File: config.mk
export PLATFORM = asap7
export DESIGN_NAME = regfile_write_scheduler
export DESIGN_NICKNAME = d
export VERILOG_FILES = /design/src/rtl/regfile_write_scheduler_pkg.sv /design/src/rtl/regfile_write_scheduler_rr_arbiter2.sv /design/src/rtl/regfile_write_scheduler.sv
export SDC_FILE = /design/constraint.sdc
export NUM_CORES = 1
export LEC_CHECK = 0
export BUFFER_PORTS_ARGS = -buffer_cell BUFx2_ASAP7_75t_R
export CAP_MARGIN = 10
export CORE_UTILIZATION = 53
export CORNER = BC
export CTS_CLUSTER_SIZE = 8
export DETAILED_ROUTE_END_ITERATION = 7
export PLACE_DENSITY = 0.88
export SYNTH_ARGS = -nofsm -noshare
export SYNTH_HDL_FRONTEND = slang
export SYNTH_SLANG_ARGS = --single-unit
File: constraint.sdc
# times in ps, capacitances in fF
create_clock -name i_clk -period 270 [get_ports i_clk]
set_clock_uncertainty 5 [all_clocks]
set_input_delay 27 -clock i_clk [delete_from_list [all_inputs] [get_ports i_clk]]
set_output_delay 27 -clock i_clk [all_outputs]
set_load 10 [all_outputs]
File: src/rtl/regfile_write_scheduler_pkg.sv
// Shared sizing constants and writeback source encoding for the register file
// write scheduler.
package regfile_write_scheduler_pkg;

  localparam int NUM_REGS = 64;
  localparam int ADDR_W   = 6;
  localparam int DATA_W   = 32;

  // Source encoding doubles as the bit index into request/grant vectors.
  typedef enum logic {
    SRC_ALU  = 1'b0,
    SRC_LOAD = 1'b1
  } src_e;

endpackage

File: src/rtl/regfile_write_scheduler_rr_arbiter2.sv
// Two-way round-robin arbiter: combinational one-hot grant, 1-bit pointer
// remembering the most recently granted source.
module rr_arbiter2
  import regfile_write_scheduler_pkg::*;
(
  input  logic       i_clk,
  input  logic       i_rst,
  input  logic [1:0] i_req,
  output logic [1:0] o_grant
);

  src_e r_last;

  always_comb begin
    o_grant = 2'b00;
    if (!i_rst) begin
      unique case (i_req)
        2'b01:   o_grant = 2'b01;
        2'b10:   o_grant = 2'b10;
        // Contention: favour whichever source did not win last time.
        2'b11:   o_grant = (r_last == SRC_ALU) ? 2'b10 : 2'b01;
        default: o_grant = 2'b00;
      endcase
    end
  end

  always_ff @(posedge i_clk) begin
    if (i_rst) begin
      r_last <= SRC_ALU;
    end else if (o_grant[SRC_LOAD]) begin
      r_last <= SRC_LOAD;
    end else if (o_grant[SRC_ALU]) begin
      r_last <= SRC_ALU;
    end
  end

endmodule

File: src/rtl/regfile_write_scheduler.sv
// Arbitrates ALU/load writebacks onto the single register file write port and
// tracks destination reservations to stall issue on RAW/WAW hazards.
module regfile_write_scheduler
  import regfile_write_scheduler_pkg::*;
(
  input  logic              i_clk,
  input  logic              i_rst,
  input  logic              i_issue_valid,
  input  logic [ADDR_W-1:0] i_issue_rs1,
  input  logic [ADDR_W-1:0] i_issue_rs2,
  input  logic [ADDR_W-1:0] i_issue_rd,
  output logic              o_issue_ready,
  input  logic              i_alu_valid,
  input  logic [ADDR_W-1:0] i_alu_rd,
  input  logic [DATA_W-1:0] i_alu_data,
  output logic              o_alu_ready,
  input  logic              i_ld_valid,
  input  logic [ADDR_W-1:0] i_ld_rd,
  input  logic [DATA_W-1:0] i_ld_data,
  output logic              o_ld_ready,
  output logic              o_wr_en,
  output logic [ADDR_W-1:0] o_wr_addr,
  output logic [DATA_W-1:0] o_wr_data,
  output logic              o_idle
);

  logic [NUM_REGS-1:0] r_busy;
  logic                r_wr_en;
  logic [ADDR_W-1:0]   r_wr_addr;
  logic [DATA_W-1:0]   r_wr_data;

  logic [1:0]          w_req;
  logic [1:0]          w_grant;
  logic                w_any_grant;
  logic [ADDR_W-1:0]   w_sel_rd;
  logic [DATA_W-1:0]   w_sel_data;
  logic                w_issue_fire;
  logic [NUM_REGS-1:0] w_set_mask;
  logic [NUM_REGS-1:0] w_clr_mask;
  logic [NUM_REGS-1:0] w_busy_next;

  assign w_req = {i_ld_valid, i_alu_valid};

  rr_arbiter2 u_arb (
    .i_clk   (i_clk),
    .i_rst   (i_rst),
    .i_req   (w_req),
    .o_grant (w_grant)
  );

  assign o_alu_ready = w_grant[SRC_ALU];
  assign o_ld_ready  = w_grant[SRC_LOAD];
  assign w_any_grant = |w_grant;
  assign w_sel_rd    = w_grant[SRC_LOAD] ? i_ld_rd   : i_alu_rd;
  assign w_sel_data  = w_grant[SRC_LOAD] ? i_ld_data : i_alu_data;

  // Stall on current-cycle reservations only; a clear this cycle unstalls next cycle.
  assign o_issue_ready = !i_rst &&
                         !(r_busy[i_issue_rs1] || r_busy[i_issue_rs2] || r_busy[i_issue_rd]);
  assign w_issue_fire  = i_issue_valid && o_issue_ready;

  always_comb begin
    w_set_mask = '0;
    w_clr_mask = '0;
    if (w_issue_fire && (i_issue_rd != '0)) w_set_mask[i_issue_rd] = 1'b1;
    if (r_wr_en)                            w_clr_mask[r_wr_addr]  = 1'b1;
    // NOTE: the set is OR-ed in after the clear, so a same-cycle set/clear leaves the bit set.
    w_busy_next    = (r_busy & ~w_clr_mask) | w_set_mask;
    w_busy_next[0] = 1'b0;
  end

  always_ff @(posedge i_clk) begin
    if (i_rst) begin
      r_busy    <= '0;
      r_wr_en   <= 1'b0;
      r_wr_addr <= '0;
      r_wr_data <= '0;
    end else begin
      r_busy  <= w_busy_next;
      // Writes to r0 are accepted upstream but never reach the port.
      r_wr_en <= w_any_grant && (w_sel_rd != '0);
      if (w_any_grant) begin
        r_wr_addr <= w_sel_rd;
        r_wr_data <= w_sel_data;
      end
    end
  end

  assign o_wr_en   = r_wr_en;
  assign o_wr_addr = r_wr_addr;
  assign o_wr_data = r_wr_data;
  assign o_idle    = (r_busy == '0) && !r_wr_en;

endmodule

File: asap7_excerpts/config.mk
# Some lines of asap7/config.mk
# A value set with ?= is a default, which the design's own settings replace.
export DONT_USE_CELLS          = *x1p*_ASAP7* *xp*_ASAP7*
export DONT_USE_CELLS          += SDF* ICG*
export IO_PLACER_H             ?= M4
export IO_PLACER_V             ?= M5
export PLACE_DENSITY ?= 0.60
export MIN_ROUTING_LAYER       ?= M2
export MIN_CLK_ROUTING_LAYER   ?= M4
export MAX_ROUTING_LAYER       ?= M7
File: asap7_excerpts/tech.lef
# Some lines of asap7/lef/asap7_tech_1x_201209.lef
LAYER M2
  TYPE ROUTING ;
  DIRECTION HORIZONTAL ;
  WIDTH 0.018 ;
  PITCH 0.045 0.036 ;
END M2
LAYER M3
  TYPE ROUTING ;
  DIRECTION VERTICAL ;
  PITCH 0.036 ;
  WIDTH 0.018 ;
END M3
LAYER M4
  TYPE ROUTING ;
  DIRECTION HORIZONTAL ;
  PITCH 0.048 ;
  WIDTH 0.024 ;
END M4
LAYER M5
  TYPE ROUTING ;
  DIRECTION VERTICAL ;
  PITCH 0.048 ;
  WIDTH 0.024 ;
END M5
LAYER M6
  TYPE ROUTING ;
  DIRECTION HORIZONTAL ;
  PITCH 0.064 ;
  WIDTH 0.032 ;
END M6
LAYER M7
  TYPE ROUTING ;
  DIRECTION VERTICAL ;
  PITCH 0.064 ;
  WIDTH 0.032 ;
  TYPE ROUTING ;
  DIRECTION VERTICAL ;
END M7
# Some lines of asap7/lef/asap7sc7p5t_28_R_1x_220121a.lef
SITE asap7sc7p5t
  CLASS CORE ;
  SIZE 0.054 BY 0.270 ;
END asap7sc7p5t
File: asap7_excerpts/setRC.tcl
# Some lines of asap7/setRC.tcl
# Resistance in kohm and capacitance in fF, per um of wire. Final timing uses extracted values instead.
set_layer_rc -layer M2 -resistance 4.62311E-02 -capacitance 1.84542E-01
set_layer_rc -layer M3 -resistance 3.63251E-02 -capacitance 1.53955E-01
set_layer_rc -layer M4 -resistance 2.03083E-02 -capacitance 1.89434E-01
set_layer_rc -layer M5 -resistance 1.93005E-02 -capacitance 1.71593E-01
set_layer_rc -layer M6 -resistance 1.18619E-02 -capacitance 1.76146E-01
set_layer_rc -layer M7 -resistance 1.25311E-02 -capacitance 1.47030E-01
set_wire_rc -signal -resistance 3.23151E-02 -capacitance 1.73323E-01
set_wire_rc -clock -resistance 5.13971E-02 -capacitance 1.44549E-01
File: asap7_excerpts/cells.lib
/* Parts of the Liberty data used for synthesis and timing (excerpt, values as in the source). It
   holds, for a selection of cell families, the type with the most total area after synthesis of run
   1. Some cells of the worst setup path after synthesis of run 1 are included. Some of that path's
   arcs have their delay table, with only the index points near the path's slews and loads. The
   other tables are samples, cut to their first index points. All files have the units and
   conditions of the first. Other cells, attributes and tables are omitted. */
/* asap7/lib/NLDM/asap7sc7p5t_AO_RVT_FF_nldm_211120.lib.gz */
library (asap7sc7p5t_AO_RVT_FF_nldm_211120) {
  delay_model : table_lookup;
  capacitive_load_unit (1,ff);
  leakage_power_unit : "1pW";
  time_unit : "1ps";
  voltage_unit : "1V";
  input_threshold_pct_fall : 50;
  input_threshold_pct_rise : 50;
  nom_temperature : 0;
  nom_voltage : 0.77;
  output_threshold_pct_fall : 50;
  output_threshold_pct_rise : 50;
  slew_lower_threshold_pct_fall : 10;
  slew_lower_threshold_pct_rise : 10;
  slew_upper_threshold_pct_fall : 90;
  slew_upper_threshold_pct_rise : 90;
  operating_conditions (PVT_0P77V_0C) {
    process : 1;
    temperature : 0;
    voltage : 0.77;
  }
  lu_table_template (delay_template_7x7_x1) {
    variable_1 : input_net_transition;
    variable_2 : total_output_net_capacitance;
  }
  cell (AO21x1_ASAP7_75t_R) {
    area : 0.08748;
    leakage_power () {
      value : 82.0151;
    }
    pin (Y) {
      direction : output;
      function : "(A1 * A2) + (B)";
      timing () {
        related_pin : "A1";
        timing_sense : positive_unate;
        timing_type : combinational;
        cell_rise (delay_template_7x7_x1) {
          index_1 ("20, 40");
          index_2 ("0.72, 1.44, 2.88");
          values ( \
            "14.6324, 16.9478, 21.0517", \
            "16.6418, 18.9863, 23.1403" \
          );
        }
      }
    }
    pin (A1) {
      direction : input;
      capacitance : 0.620008;
    }
    pin (A2) {
      direction : input;
      capacitance : 0.634173;
    }
    pin (B) {
      direction : input;
      capacitance : 0.634463;
    }
  }
}
/* asap7/lib/NLDM/asap7sc7p5t_INVBUF_RVT_FF_nldm_220122.lib.gz */
library (asap7sc7p5t_INVBUF_RVT_FF_nldm_211120) {
  lu_table_template (delay_template_7x7_x1) {
    variable_1 : input_net_transition;
    variable_2 : total_output_net_capacitance;
  }
  cell (BUFx3_ASAP7_75t_R) {
    area : 0.08748;
    pin (Y) {
      direction : output;
      function : "A";
      timing () {
        related_pin : "A";
        timing_sense : positive_unate;
        timing_type : combinational;
        cell_fall (delay_template_7x7_x1) {
          index_1 ("5, 10, 20");
          index_2 ("2.88, 5.76, 11.52");
          values ( \
            "13.7857, 16.5021, 21.2998", \
            "15.4008, 18.1104, 22.91", \
            "18.4813, 21.196, 26.0084" \
          );
        }
      }
    }
    pin (A) {
      direction : input;
      capacitance : 0.693513;
    }
  }
}
/* asap7/lib/NLDM/asap7sc7p5t_OA_RVT_FF_nldm_211120.lib.gz */
library (asap7sc7p5t_OA_RVT_FF_nldm_211120) {
  lu_table_template (delay_template_7x7_x1) {
    variable_1 : input_net_transition;
    variable_2 : total_output_net_capacitance;
  }
  cell (OA211x2_ASAP7_75t_R) {
    area : 0.11664;
    leakage_power () {
      value : 109.87;
    }
    pin (Y) {
      direction : output;
      function : "(A1 * B * C) + (A2 * B * C)";
      timing () {
        related_pin : "A1";
        timing_sense : positive_unate;
        timing_type : combinational;
        cell_fall (delay_template_7x7_x1) {
          index_1 ("5, 10");
          index_2 ("1.44, 2.88");
          values ( \
            "22.3442, 25.1284", \
            "23.382, 26.1797" \
          );
        }
      }
    }
    pin (A1) {
      direction : input;
      capacitance : 0.541166;
    }
    pin (A2) {
      direction : input;
      capacitance : 0.570419;
    }
    pin (B) {
      direction : input;
      capacitance : 0.437017;
    }
    pin (C) {
      direction : input;
      capacitance : 0.447261;
    }
  }
}
/* asap7/lib/NLDM/asap7sc7p5t_SIMPLE_RVT_FF_nldm_211120.lib.gz */
library (asap7sc7p5t_SIMPLE_RVT_FF_nldm_250407) {
  lu_table_template (delay_template_7x7) {
    variable_1 : input_net_transition;
    variable_2 : total_output_net_capacitance;
  }
  cell (AND2x2_ASAP7_75t_R) {
    area : 0.08748;
    pin (Y) {
      direction : output;
      function : "(A * B)";
      timing () {
        related_pin : "A";
        timing_sense : positive_unate;
        timing_type : combinational;
        cell_fall (delay_template_7x7) {
          index_1 ("10, 20");
          index_2 ("2.88, 5.76, 11.52");
          values ( \
            "18.7461, 22.5859, 29.5735", \
            "22.0731, 25.917, 32.9184" \
          );
        }
      }
    }
    pin (A) {
      direction : input;
      capacitance : 0.565527;
    }
    pin (B) {
      direction : input;
      capacitance : 0.577011;
    }
  }
  cell (NOR2x2_ASAP7_75t_R) {
    area : 0.1458;
    pin (Y) {
      direction : output;
      function : "(!A * !B)";
      timing () {
        related_pin : "A";
        timing_sense : negative_unate;
        timing_type : combinational;
        cell_rise (delay_template_7x7) {
          index_1 ("20, 40");
          index_2 ("1.44, 2.88, 5.76");
          values ( \
            "9.58337, 11.9701, 16.1739", \
            "11.6661, 14.6001, 19.6314" \
          );
        }
      }
    }
    pin (A) {
      direction : input;
      capacitance : 2.10831;
    }
    pin (B) {
      direction : input;
      capacitance : 2.22658;
    }
  }
  cell (OR3x1_ASAP7_75t_R) {
    area : 0.08748;
    pin (Y) {
      direction : output;
      function : "(A) + (B) + (C)";
      timing () {
        related_pin : "A";
        timing_sense : positive_unate;
        timing_type : combinational;
        cell_fall (delay_template_7x7) {
          index_1 ("5, 10, 20");
          index_2 ("2.88, 5.76, 11.52, 23.04");
          values ( \
            "24.8166, 32.2026, 45.8747, 72.5993", \
            "26.045, 33.4353, 47.1098, 73.841", \
            "28.8915, 36.2849, 49.9621, 76.7037" \
          );
        }
      }
    }
    pin (A) {
      direction : input;
      capacitance : 0.653695;
    }
    pin (B) {
      direction : input;
      capacitance : 0.613187;
    }
    pin (C) {
      direction : input;
      capacitance : 0.646268;
    }
  }
  cell (OR4x1_ASAP7_75t_R) {
    area : 0.10206;
    pin (Y) {
      direction : output;
      function : "(A) + (B) + (C) + (D)";
      timing () {
        related_pin : "D";
        timing_sense : positive_unate;
        timing_type : combinational;
        cell_fall (delay_template_7x7) {
          index_1 ("5, 10, 20");
          index_2 ("0.72, 1.44");
          values ( \
            "25.4774, 28.3551", \
            "26.2724, 29.148", \
            "27.7786, 30.6621" \
          );
        }
      }
    }
    pin (A) {
      direction : input;
      capacitance : 0.65693;
    }
    pin (B) {
      direction : input;
      capacitance : 0.613645;
    }
    pin (C) {
      direction : input;
      capacitance : 0.612334;
    }
    pin (D) {
      direction : input;
      capacitance : 0.630443;
    }
  }
}
/* asap7/lib/NLDM/asap7sc7p5t_SEQ_RVT_FF_nldm_220123.lib */
library (asap7sc7p5t_SEQ_RVT_FF_nldm_220123) {
  power_lut_template (passive_power_template_7x1) {
    variable_1 : input_transition_time;
  }
  cell (DFFHQNx1_ASAP7_75t_R) {
    area : 0.2916;
    leakage_power () {
      value : 150.698;
    }
    pin (QN) {
      direction : output;
      function : "IQN";
    }
    pin (CLK) {
      direction : input;
      capacitance : 0.52201;
      internal_power () {
        when : "(!D * !QN)";
        fall_power (passive_power_template_7x1) {
          index_1 ("5, 10, 20");
          values ( \
            "0.729938, 0.724046, 0.718802" \
          );
        }
      }
    }
    pin (D) {
      direction : input;
      capacitance : 0.62135;
    }
    ff (IQN,IQNN) {
      clocked_on : "CLK";
      next_state : "!D";
    }
  }
}
## Use of the excerpt's cells after synthesis of run 1

Instances and area:

| cell type | number | area (µm²) |
|---|---|---|
| DFFHQNx1 | 103 | 30.035 |
| OA211x2 | 100 | 11.664 |
| AO21x1 | 112 | 9.798 |
| AND2x2 | 101 | 8.835 |
| OR3x1 | 26 | 2.274 |
| OR4x1 | 9 | 0.919 |
| BUFx3 | 10 | 0.875 |
| NOR2x2 | 1 | 0.146 |
| other types (25) | 509 | 47.604 |
| total | 971 | 112.149 |

## Slew, load and delay along the worst setup path after synthesis of run 1

No wires, ideal clock.

- Kind: input to register
- Arrival at the input port: 27.0 ps

Arcs:

| cell type | pins | edges | input slew (ps) | load (fF) | cell delay (ps) |
|---|---|---|---|---|---|
| BUFx3 | A to Y | fall to fall | 0.0 | 4.73 | 13.9 |
| BUFx3 | A to Y | fall to fall | 11.1 | 8.75 | 20.9 |
| AND2x2 | A to Y | fall to fall | 17.6 | 3.08 | 21.5 |
| AO222x2 | B2 to Y | fall to fall | 11.5 | 0.54 | 30.0 |
| OA211x2 | A1 to Y | fall to fall | 8.9 | 0.63 | 21.6 |
| OR4x1 | D to Y | fall to fall | 9.2 | 0.65 | 25.9 |
| OR3x1 | A to Y | fall to fall | 9.6 | 6.31 | 34.6 |
| NOR2x2 | A to Y | fall to rise | 35.0 | 5.05 | 17.6 |
| BUFx4f | A to Y | rise to rise | 22.2 | 15.58 | 26.1 |
| AO21x1 | A1 to Y | rise to rise | 26.6 | 0.62 | 15.0 |

- Arrival time: 254.1 ps
- Data required time: 249.8 ps
- Setup slack: -4.2 ps

==> reports/metrics.cfg, run 1 <==
[run_status]
status = complete, but fails checks
failed_checks = setup timing

[timing]
tns_ps = -832
drv_slew = 0
worst_slack_ps = -38.0
max_freq_mhz = 3250
hold_viol_final = 0
tightest_slew_ps = 134
post-route-min-period_ps = 308
finalCritPeriodShare_pct = 114
rsz0062_at_grt = yes
maxSlewHeadroom_pct = 58.2
setup_violations = 65

[global_route]
grt_max_degree = 53
grt_pass1_vias = 9511
track_usage_pct = 14.0
grt_pass1_wl_mm = 4.97
grt_remaining_overflow = 0

[die]
fp.dieH_um = 16.5
start_util_pct = 54.2
num_rows = 53
dieArea_um2 = 274
ios = 142
core_area_um2 = 207
die_w_um = 16.5

[synth]
async_reset_ff_share_pct = 0
ys_seq_elements = 103
synth_cells = 971
synthesis.nets = 1070
synth_area_leaders = DFFHQNx1 (27%), OA211x2 (10%), AO21x1 (8.7%)
synth_top_area_share_pct = 26.8
synthFlopType = DFFHQNx1
syn-cell-area_um2 = 112
ys.warnings.count = 1
yosysTopAreaCell = DFFHQNx1
syn_avg_cell_area_um2 = 0.115
ys_seq_area_share_pct = 26.8
synth.distinct_cells = 33
netlist_top_cells_count = AO21x1 (112), NAND2x1 (112), DFFHQNx1 (103)

[worst_setup_path]
critical-path-max-stage-delay_ps = 51
worstPathMaxFanout = 3
cp-start-kind = flip-flop
cp-end-kind = output pin
path_class = reg -> out
crit_family = compound AO/OA/AOI/OAI gates
timing.rr.start = r_busy[9]
crit_start = r_busy[9]
cp.arrival_ps = 276
required_ps = 238
path_cells = NAND2x1, OA211x2, OR3x1, AO32x1, OA221x2, OR4x2, NOR2x2, BUFx6f
r2r_setup_slack_ps = -18
path_buf_inv = 1
crit_slowest_cell = DFFHQNx2

[detailed_routing]
wirelength_mm = 3.34
viasPerCell = 8.11
wire_per_inst_um = 2.54
drc = 0
first_pass_iters = 6
vias = 10700
drtIter0Drc = 287
ant_nets = 0

[clocking]
root_buffer = BUFx4
cts_buffers = 9
cts.sinks = 103
clkLatencyLatePin_ps = 51
cts_tree = built
cts_max_path_buffers = 2
htreeDepth = 3
clkTransAtPathRegs_ps = 23

[hold_path]
hold_path_class = in -> reg
hp-start = i_ld_data[1]

[final_layout]
n_antenna_cell = 0
areaGrowthSynthToFinish_pct = 22.3
fin_area_um2 = 137
stdcell_count = 1317
final_nets = 1306
layout-drive-gt1-share_pct = 46.5
final_util_pct = 66.2

[placed_design]
place_area_um2 = 130
post-place-cells = 1252
gp_congestion = 0.606
place_hpwl_mm = 2.43
io_buffers = 141

[pwr]
power.density_nw_per_um2 = 11100
peakVddDrop_uv = 4020
power_leakage_nw = 94.5

[run]
maxCapViolCount = 0

report_power, final:
part,switching [mW],internal (mW),total (mW)
registers,0.0199,0.597,0.617
clock network,0.195,0.194,0.390
logic,0.279,0.235,0.514
total,0.494,1.03,1.52
layer usage:
metal	part of all wire, %	wire [um]	track usage (%)	vias up
M5	3.1	103	3.29	0
M4	18	609	6.30	115
M6	0	0	0	0
M1	-	-	-	3920
M3	48	1600	27.9	1203
M2	31	1030	30.7	5445
M7	0	0	0	-
worst paths after layout:
path              cells after the start             to
setup / recovery                      8  o_issue_ready
hold / removal                        4   o_wr_data[1]
setup reg to reg                     11     r_busy[33]
hold reg to reg                       2     r_busy[28]
per-stage QoR:
| step | hold slack [ps] | setup WS, ps | total power [mW] |
|---|---|---|---|
| floorplan | 31.7 | 0.795 | 1.01 |
| global placement | 45.2 | -22.2 | 1.11 |
| detailed placement | 45.6 | -22.4 | 1.11 |
| CTS | 4.95 | -39.1 | 1.49 |
| global route | 3.47 | -43.2 | 1.55 |
| finish | 5.26 | -38.0 | 1.52 |
layout make-up:
type                            count  area [um2]
Clock inverter                      1      0.0729
Sequential cell                   103        30.1
Tap cell                          106        3.09
Fill cell                         972        69.9
Clock buffer                       14        2.01
Multi-Input combinational cell    689        71.0
Timing Repair Buffer              310        26.8
Inverter                           94        4.11
cell families (layout without fill, tap and decap cells):
group	count (synthesis)	after routing	synth area share, %
DFF	103	103	26.8
and+or+nand+nor	351	351	28.0
AOI/OAI and AO/OA	338	338	35.2
buffers and inverters	179	419	9.93
timing repair:
action | 4_1_cts | 5_1_grt
setup endpoints to repair | 20 | 64
hold buffers | 40 | 0
setup buffers | 6 | 3
gates resized for setup | 10 | 20
hold endpoints to repair | 39 | 0
pin swaps | 23 | 14
gates cloned | 0 | 4
sequential cells by signal (all words and copies together), names as in the netlist:
| register | count |
|---|---|
| u_arb.r_last | 1 |
| o_wr_en | 1 |
| o_wr_data | 32 |
| o_wr_addr | 6 |
| r_busy | 63 |
tightest hold or removal path, delay by kind of cell:
kind,cells,cell delay [ps]
compound gates,1,13
simple gates,1,13
buf+inv,2,22
cell usage in the layout, fill, tap and decap left out, drive strengths merged, types with 5 or more instances in the layout:
cell / n
INV: 95
OA21: 22
AOI21: 12
AND3: 46
AND2: 101
NAND2: 112
OR5: 5
AO221: 6
OAI22: 16
BUF: 324
AND5: 7
DFFHQN: 103
OA211: 100
NOR2: 28
AO32: 17
AOI211: 40
AO21: 112
AND4: 12
OR4: 10
OR3: 26
No activity file was read; power rests on OpenSTA's default activity.
==> run 2: changes to the inputs <==
ABC_AREA = 1   (was unset)
CORE_UTILIZATION = 54   (was 53)
RECOVER_POWER = 50   (was unset)
==> reports/metrics.cfg, run 2 <==
[run_status]
status = complete, but fails checks
failed_checks = setup timing

[detailed_routing]
m2Wirelength_mm = 1.14  ; +11%
wire_per_inst_um = 2.36  ; -7.2%
m4WireLength_um = 520  ; -15%
wirelength_mm = 3.37  ; +0.90%
first_pass_iters = 4  ; -2
ant_nets = 0  ; unchanged
drtIter0Drc = 285  ; -0.70%
vias = 11000  ; +2.8%
drc = 0  ; unchanged
wl_m3_mm = 1.63  ; +1.6%
viasPerCell = 7.67  ; -5.4%

[pwr]
peakVddDrop_uv = 4700  ; +17%
power_mw = 1.46  ; -4.2%
power_leakage_nw = 97.8  ; +3.4%
power.density_nw_per_um2 = 9700  ; -12%
p_comb_share_pct = 35.9  ; +2.1 points
intPower_uw = 889  ; -13%
switching_power_uw = 567  ; +15%
clkPwrFrac_pct = 22.3  ; -3.3 points
power_frac_seq_pct = 41.8  ; +1.2 points
swShare_pct = 38.9  ; +6.4 points

[worst_setup_path]
timing.rr.start = r_busy[57]
worstPathMaxFanout = 3  ; unchanged
cp-start-kind = flip-flop
path_class = reg -> out
cp.depth = 11  ; +3
cp.arrival_ps = 242  ; -34 ps
crit_start = r_busy[27]
r2r_cells = 13  ; +2
crit_slowest_cell = DFFHQNx1
crit_family = simple AND/OR/NAND/NOR gates
cp_common_cell = NOR2x1
path_buf_inv = 2  ; +1
cp-end-kind = output pin
required_ps = 238  ; about the same
path_cells = INVx2, OA21x2, OA21x2, NOR2x1, NOR2x1, NOR2x1, NOR2x1, NOR2x1, NAND2x1, NOR2x2, BUFx6f
critical-path-max-stage-delay_ps = 49  ; -2 ps

[synth]
ys_seq_area_share_pct = 22.9  ; -3.9 points
async_reset_ff_share_pct = 0  ; unchanged
yosys.cell_count.top_type = AO21x1
syn-cell-area_um2 = 131  ; +17%
ys_seq_elements = 103  ; unchanged
netlist_top_cells_count = AO21x1 (149), AOI21x1 (146), INVx1 (107)
synth_top_area_share_pct = 22.9  ; -3.9 points
synthFlopType = DFFHQNx1
ys.warnings.count = 1  ; unchanged
synth.distinct_cells = 29  ; -12%
yosysTopAreaCell = DFFHQNx1
synth_cells = 1127  ; +16%
synth_area_leaders = DFFHQNx1 (23%), AOI21x1 (13%), AO21x1 (9.9%)
synthesis.nets = 1226  ; +15%
syn_avg_cell_area_um2 = 0.117  ; +0.88%

[final_layout]
multi_input_area_um2 = 88.2  ; +24%
n_antenna_cell = 0  ; unchanged
layout-drive-gt1-share_pct = 36.9  ; -9.5 points
areaGrowthSynthToFinish_pct = 14.3
most-common-layout-cells = BUFx2 (177), AO21x1 (149), AOI21x1 (146), NAND2x1 (104), DFFHQNx1 (101)
register_area_um2 = 30.1  ; about the same
final_common_cell = BUFx2
largest_register = r_busy
final_nets = 1413  ; +8.2%
largest_reg_flops = 63  ; unchanged
stdcell_count = 1432  ; +8.7%
fill_cells = 1147  ; +18%

[die]
ios = 142  ; unchanged
start_util_pct = 54.9  ; +0.71 points
fp.dieH_um = 17.6  ; +6.3%
core_area_um2 = 239  ; +16%
num_rows = 57  ; +7.5%
die_w_um = 17.6  ; +6.3%
dieArea_um2 = 310  ; +13%

[timing]
rsz0062_at_grt = yes
maxSlewHeadroom_pct = 62.6  ; +4.4 points
post-route-min-period_ps = 274  ; -34.2 ps
setup_violations = 1  ; -98%
drv_slew = 0  ; unchanged
hold_viol_final = 0  ; unchanged
finalCritPeriodShare_pct = 101  ; -13 points
tightest_slew_ps = 120  ; -14.0 ps
worst_slack_ps = -3.83  ; +34.2 ps
max_freq_mhz = 3650  ; +12%

[hold_path]
min_path_cells = 3  ; -1
hold_path_class = in -> reg
hp-start = i_ld_valid

[placed_design]
io_buffers = 141  ; unchanged
gp_congestion = 0.599  ; -1.1%
place_hpwl_mm = 2.48  ; +2.1%
post-place-cells = 1366  ; +9.1%

[clocking]
clkTransAtPathRegs_ps = 23  ; about the same
cts_max_path_buffers = 2  ; unchanged
root_buffer = BUFx4
cts.sinks = 103  ; unchanged
cts_tree = built
cts_buffers = 9  ; unchanged
clkLatencyLatePin_ps = 52  ; about the same
htreeDepth = 3  ; unchanged

[run]
maxCapViolCount = 0  ; unchanged

[global_route]
track_usage_pct = 13.0  ; -0.98 points
grt_max_degree = 54  ; +1.9%
grt_pass1_wl_mm = 5.16  ; +3.9%
grt_remaining_overflow = 0  ; unchanged
grt_pass1_vias = 10100  ; +6.4%

-- run 2: routing by layer --
layer | vias to the layer above | GRT usage, % | part of all wire (%)
M3 | 1017 | 26.0 | 48
M1 | 4144 | - | -
M7 | - | 0 | 0
M2 | 5720 | 30.2 | 34
M6 | 0 | 0 | 0
M4 | 105 | 5.04 | 15
M5 | 0 | 2.05 | 2.4
-- run 2: repair_timing --
item,CTS,global route
cloned,0,1
hold buffers,35,0
resized for setup,11,18
pin swaps,7,1
endpoints found under the setup margin,1,55
setup buffers,14,2
endpoints found under the hold margin,24,0
-- run 2: logic make-up (layout without fill, tap and decap cells) --
family                 Yosys count  count (layout)  synth area share (%)
AOI/OAI and AO/OA              438             438                  35.0
buffers and inverters          193             384                  10.5
DFF                            103             103                  22.9
and+or+nand+nor                393             393                  31.6
-- run 2: layout make-up --
cell class              instances  share of cell area (%)
clock buffers                   9                   0.612
clock inverters                 6                   0.583
inverters                     113                    3.53
multi-input cells             831                    58.8
flip-flops and latches        103                    20.0
well taps                     114                    2.21
repair buffers                256                    14.3
-- run 2: tightest hold or removal path: cells and delay by family --
kind	cells	cell delay, ps
buffers and inverters	2	24
AOI/OAI and AO/OA	1	21
-- run 2: metrics by stage --
stage | util, % | area [um2] | setup TNS, ps | hold slack (ps) | setup WS (ps)
after floorplan | - | 131 | 0 | 27.1 | 29.8
after global placement | 59.8 | 143 | -1.48 | 40.2 | -0.455
after detailed placement | 59.8 | 143 | -89.0 | 40.6 | -4.63
after CTS | 62.2 | 149 | -0.0568 | 2.98 | -0.0568
after global routing | 62.7 | 150 | -10.8 | 2.90 | -10.8
final | 62.7 | 150 | -3.83 | 3.64 | -3.83
-- run 2: power groups by stage --
stage,sequential (mW),combinational (mW),clock (mW)
6_report,0.609,0.523,0.325
5_1_grt,0.610,0.537,0.339
4_1_cts,0.609,0.509,0.322
3_5_place_dp,0.632,0.493,0
3_3_place_gp,0.632,0.489,0
2_1_floorplan,0.631,0.417,0
-- run 2: final timing paths --
| kind | endpoint | slack [ps] |
|---|---|---|
| worst min-delay path | u_arb.r_last | 4 |
| worst max-delay path | o_issue_ready | -4 |
| worst max register to register | r_busy[47] | 8 |
| worst min register to register | o_wr_addr[0] | 41 |
==> run 3: changes to the inputs <==
ABC_AREA = unset   (was 1)
CORE_UTILIZATION = 53   (was 54)
GPL_TIMING_DRIVEN = 0   (was unset)
==> reports/metrics.cfg, run 3 (same netlist as run 1, synthesis figures left out) <==
[final_layout]
final_util_pct = 65.1  ; +2.3 points
n_antenna_cell = 0  ; unchanged
stdcell_count = 1290  ; -9.9%
layout-drive-gt1-share_pct = 46.0  ; +9.1 points
areaGrowthSynthToFinish_pct = 20.1
fill_cells = 978  ; -15%
most-common-layout-cells = BUFx2 (234), NAND2x1 (112), AO21x1 (112), AND2x2 (101), OA211x2 (100)
largest_register = r_busy
final_nets = 1278  ; -9.6%
final_common_cell = BUFx2
largest_reg_flops = 63  ; unchanged

[die]
die_w_um = 16.5  ; -6.0%
fp.dieH_um = 16.5  ; -6.0%
num_rows = 53  ; -7.0%
ios = 142  ; unchanged
core_area_um2 = 207  ; -13%
start_util_pct = 54.2  ; -0.71 points
dieArea_um2 = 274  ; -12%

[placed_design]
post-place-cells = 1209  ; -11%
place_hpwl_mm = 2.43  ; -2.0%
pre_cts_slack_ps = -57.1  ; -52.5 ps
io_buffers = 132  ; -6.4%
gp_congestion = 0.620  ; +3.5%

[detailed_routing]
drc = 0  ; unchanged
viasPerCell = 8.17  ; +6.6%
drtIter0Drc = 254  ; -11%
wirelength_mm = 3.37  ; -0.27%
wire_per_inst_um = 2.61  ; +11%
first_pass_iters = 4  ; unchanged
ant_nets = 0  ; unchanged
vias = 10500  ; -4.0%

[worst_setup_path]
required_ps = 238  ; about the same
r2r_cells = 13  ; unchanged
crit_slowest_cell = DFFHQNx2
cp-start-kind = flip-flop
path_buf_inv = 3  ; +1
crit_family = compound AO/OA/AOI/OAI gates
path_cells = BUFx6f, NAND2x1, OA211x2, OR3x1, AO32x1, OA221x2, OR4x2, NOR2x2, BUFx6f, BUFx12f
critical-path-max-stage-delay_ps = 47  ; -2 ps
cp-end-kind = output pin
worstPathMaxFanout = 2  ; -1
cp.depth = 10  ; -1
cp_common_cell = BUFx6f
cp.arrival_ps = 292  ; +50 ps
path_class = reg -> out

[clocking]
root_buffer = BUFx4
clkTransAtPathRegs_ps = 25  ; +2 ps
cts_max_path_buffers = 2  ; unchanged
cts.sinks = 103  ; unchanged
htreeDepth = 3  ; unchanged
cts_tree = built
clkLatencyLatePin_ps = 51  ; about the same
cts_buffers = 9  ; unchanged

[timing]
worst_slack_ps = -54.0  ; -50.2 ps
max_freq_mhz = 3090  ; -15%
rsz0062_at_grt = yes
drv_slew = 0  ; unchanged
tightest_slew_ps = 75.6  ; -44.1 ps
finalCritPeriodShare_pct = 120  ; +19 points
maxSlewHeadroom_pct = 76.4  ; +14 points
hold_slack_ps = 4.81  ; +1.17 ps
setup_violations = 64  ; +63
post-route-min-period_ps = 324  ; +50.2 ps
hold_viol_final = 0  ; unchanged

[pwr]
power_mw = 1.59  ; +9.0%
p_comb_share_pct = 32.8  ; -3.1 points
power_leakage_nw = 89.6  ; -8.4%
power_frac_seq_pct = 38.8  ; -3.0 points
swShare_pct = 31.7  ; -7.2 points
clkPwrFrac_pct = 28.4  ; +6.1 points
power.density_nw_per_um2 = 11800  ; +21%
intPower_mw = 1.08  ; +22%
switching_power_uw = 504  ; -11%
peakVddDrop_uv = 6240  ; +33%

[global_route]
grt_max_degree = 20  ; -63%
grt_pass1_wl_mm = 5.09  ; -1.4%
grtUsagem2_pct = 29.8  ; -0.47 points
use_m4_pct = 6.95  ; +1.9 points
grt.busiest_layer = M2
grt_pass1_vias = 9680  ; -4.4%
grt_remaining_overflow = 0  ; unchanged
grt_util_m3_pct = 29.6  ; +3.5 points
track_usage_pct = 14.3  ; +1.3 points

[run_status]
failed_checks = setup timing
status = complete, but fails checks

[run]
maxCapViolCount = 0  ; unchanged

[hold_path]
hold_path_class = in -> reg
min_path_cells = 4  ; +1

-- run 3: changes by cell type in the layout (fill, tap and decap cells not counted), moves of 21 or more --
cell / change
BUFx2: +57
BUFx3: -33
AOI211x1: +37
OA21x2: -45
NAND3x1: -44
OA211x2: +98
AO21x1: -37
OR3x1: +24
OAI21x1: -68
NAND3x2: -21
AOI21x1: -134
-- run 3: power groups by stage --
stage	Combinational [mW]	Clock, mW	Sequential, mW
final	0.521	0.451	0.616
after global routing	0.535	0.463	0.617
after CTS	0.510	0.449	0.615
after detailed placement	0.462	0	0.638
after global placement	0.459	0	0.638
after floorplan	0.371	0	0.636
-- run 3: path summary, 6_finish.rpt --
kind | startpoint | to | slack, ps
worst max-delay path | r_busy[11] | o_issue_ready | -54
worst min-delay path | i_ld_data[6] | o_wr_data[6] | 5
worst max register to register | r_busy[11] | r_busy[26] | -33
worst min register to register | r_busy[4] | r_busy[4] | 48
-- run 3: stage by stage --
| stage | setup TNS [ps] | instance area (um2) |
|---|---|---|
| after CTS | -1129 | 134 |
| final | -1378 | 135 |
| after global placement | -1944 | 125 |
| after detailed placement | -2008 | 125 |
| after global routing | -1674 | 135 |
| after floorplan | 0 | 112 |
-- run 3: cell type report --
| type | count | area [um2] | share of cell area (%) |
|---|---|---|---|
| buffer | 83 | 7.55 | 5.61 |
| clock buffer | 15 | 2.49 | 1.85 |
| clock inverter | 1 | 0.102 | 0.0757 |
| inverter | 94 | 4.11 | 3.05 |
| multi-input combinational | 689 | 71.0 | 52.7 |
| sequential | 103 | 30.2 | 22.4 |
| tap | 106 | 3.09 | 2.29 |
| timing repair buffer | 199 | 16.2 | 12.0 |
-- run 3: repair_timing --
item                                   in CTS  in global routing
endpoints found under the hold margin      39                  0
hold buffers                               40                  0
gates resized for setup                    46                 11
gates cloned                                5                  1
setup buffers                              19                  6
pin swaps                                  23                  8
setup endpoints to repair                  66                 66
-- run 3: metal layers --
metal | wire (um) | part of all wire, %
M5 | 106 | 3.2
M7 | 0 | 0
M6 | 2 | 0.059
M2 | 1040 | 31
M3 | 1630 | 48
M4 | 589 | 18
-- run 3: worst reg2reg max path: stages, from the launching register on --
cell and delay (ps):
DFFHQNx2 47, BUFx6f 15, NAND2x1 6, OA211x2 25, OR3x1 20, AO32x1 25, OA221x2 28, OR4x2 33
NOR2x2 13, BUFx3 15, BUFx6f 13, BUFx12f 15, BUFx12f 14, AO32x1 19
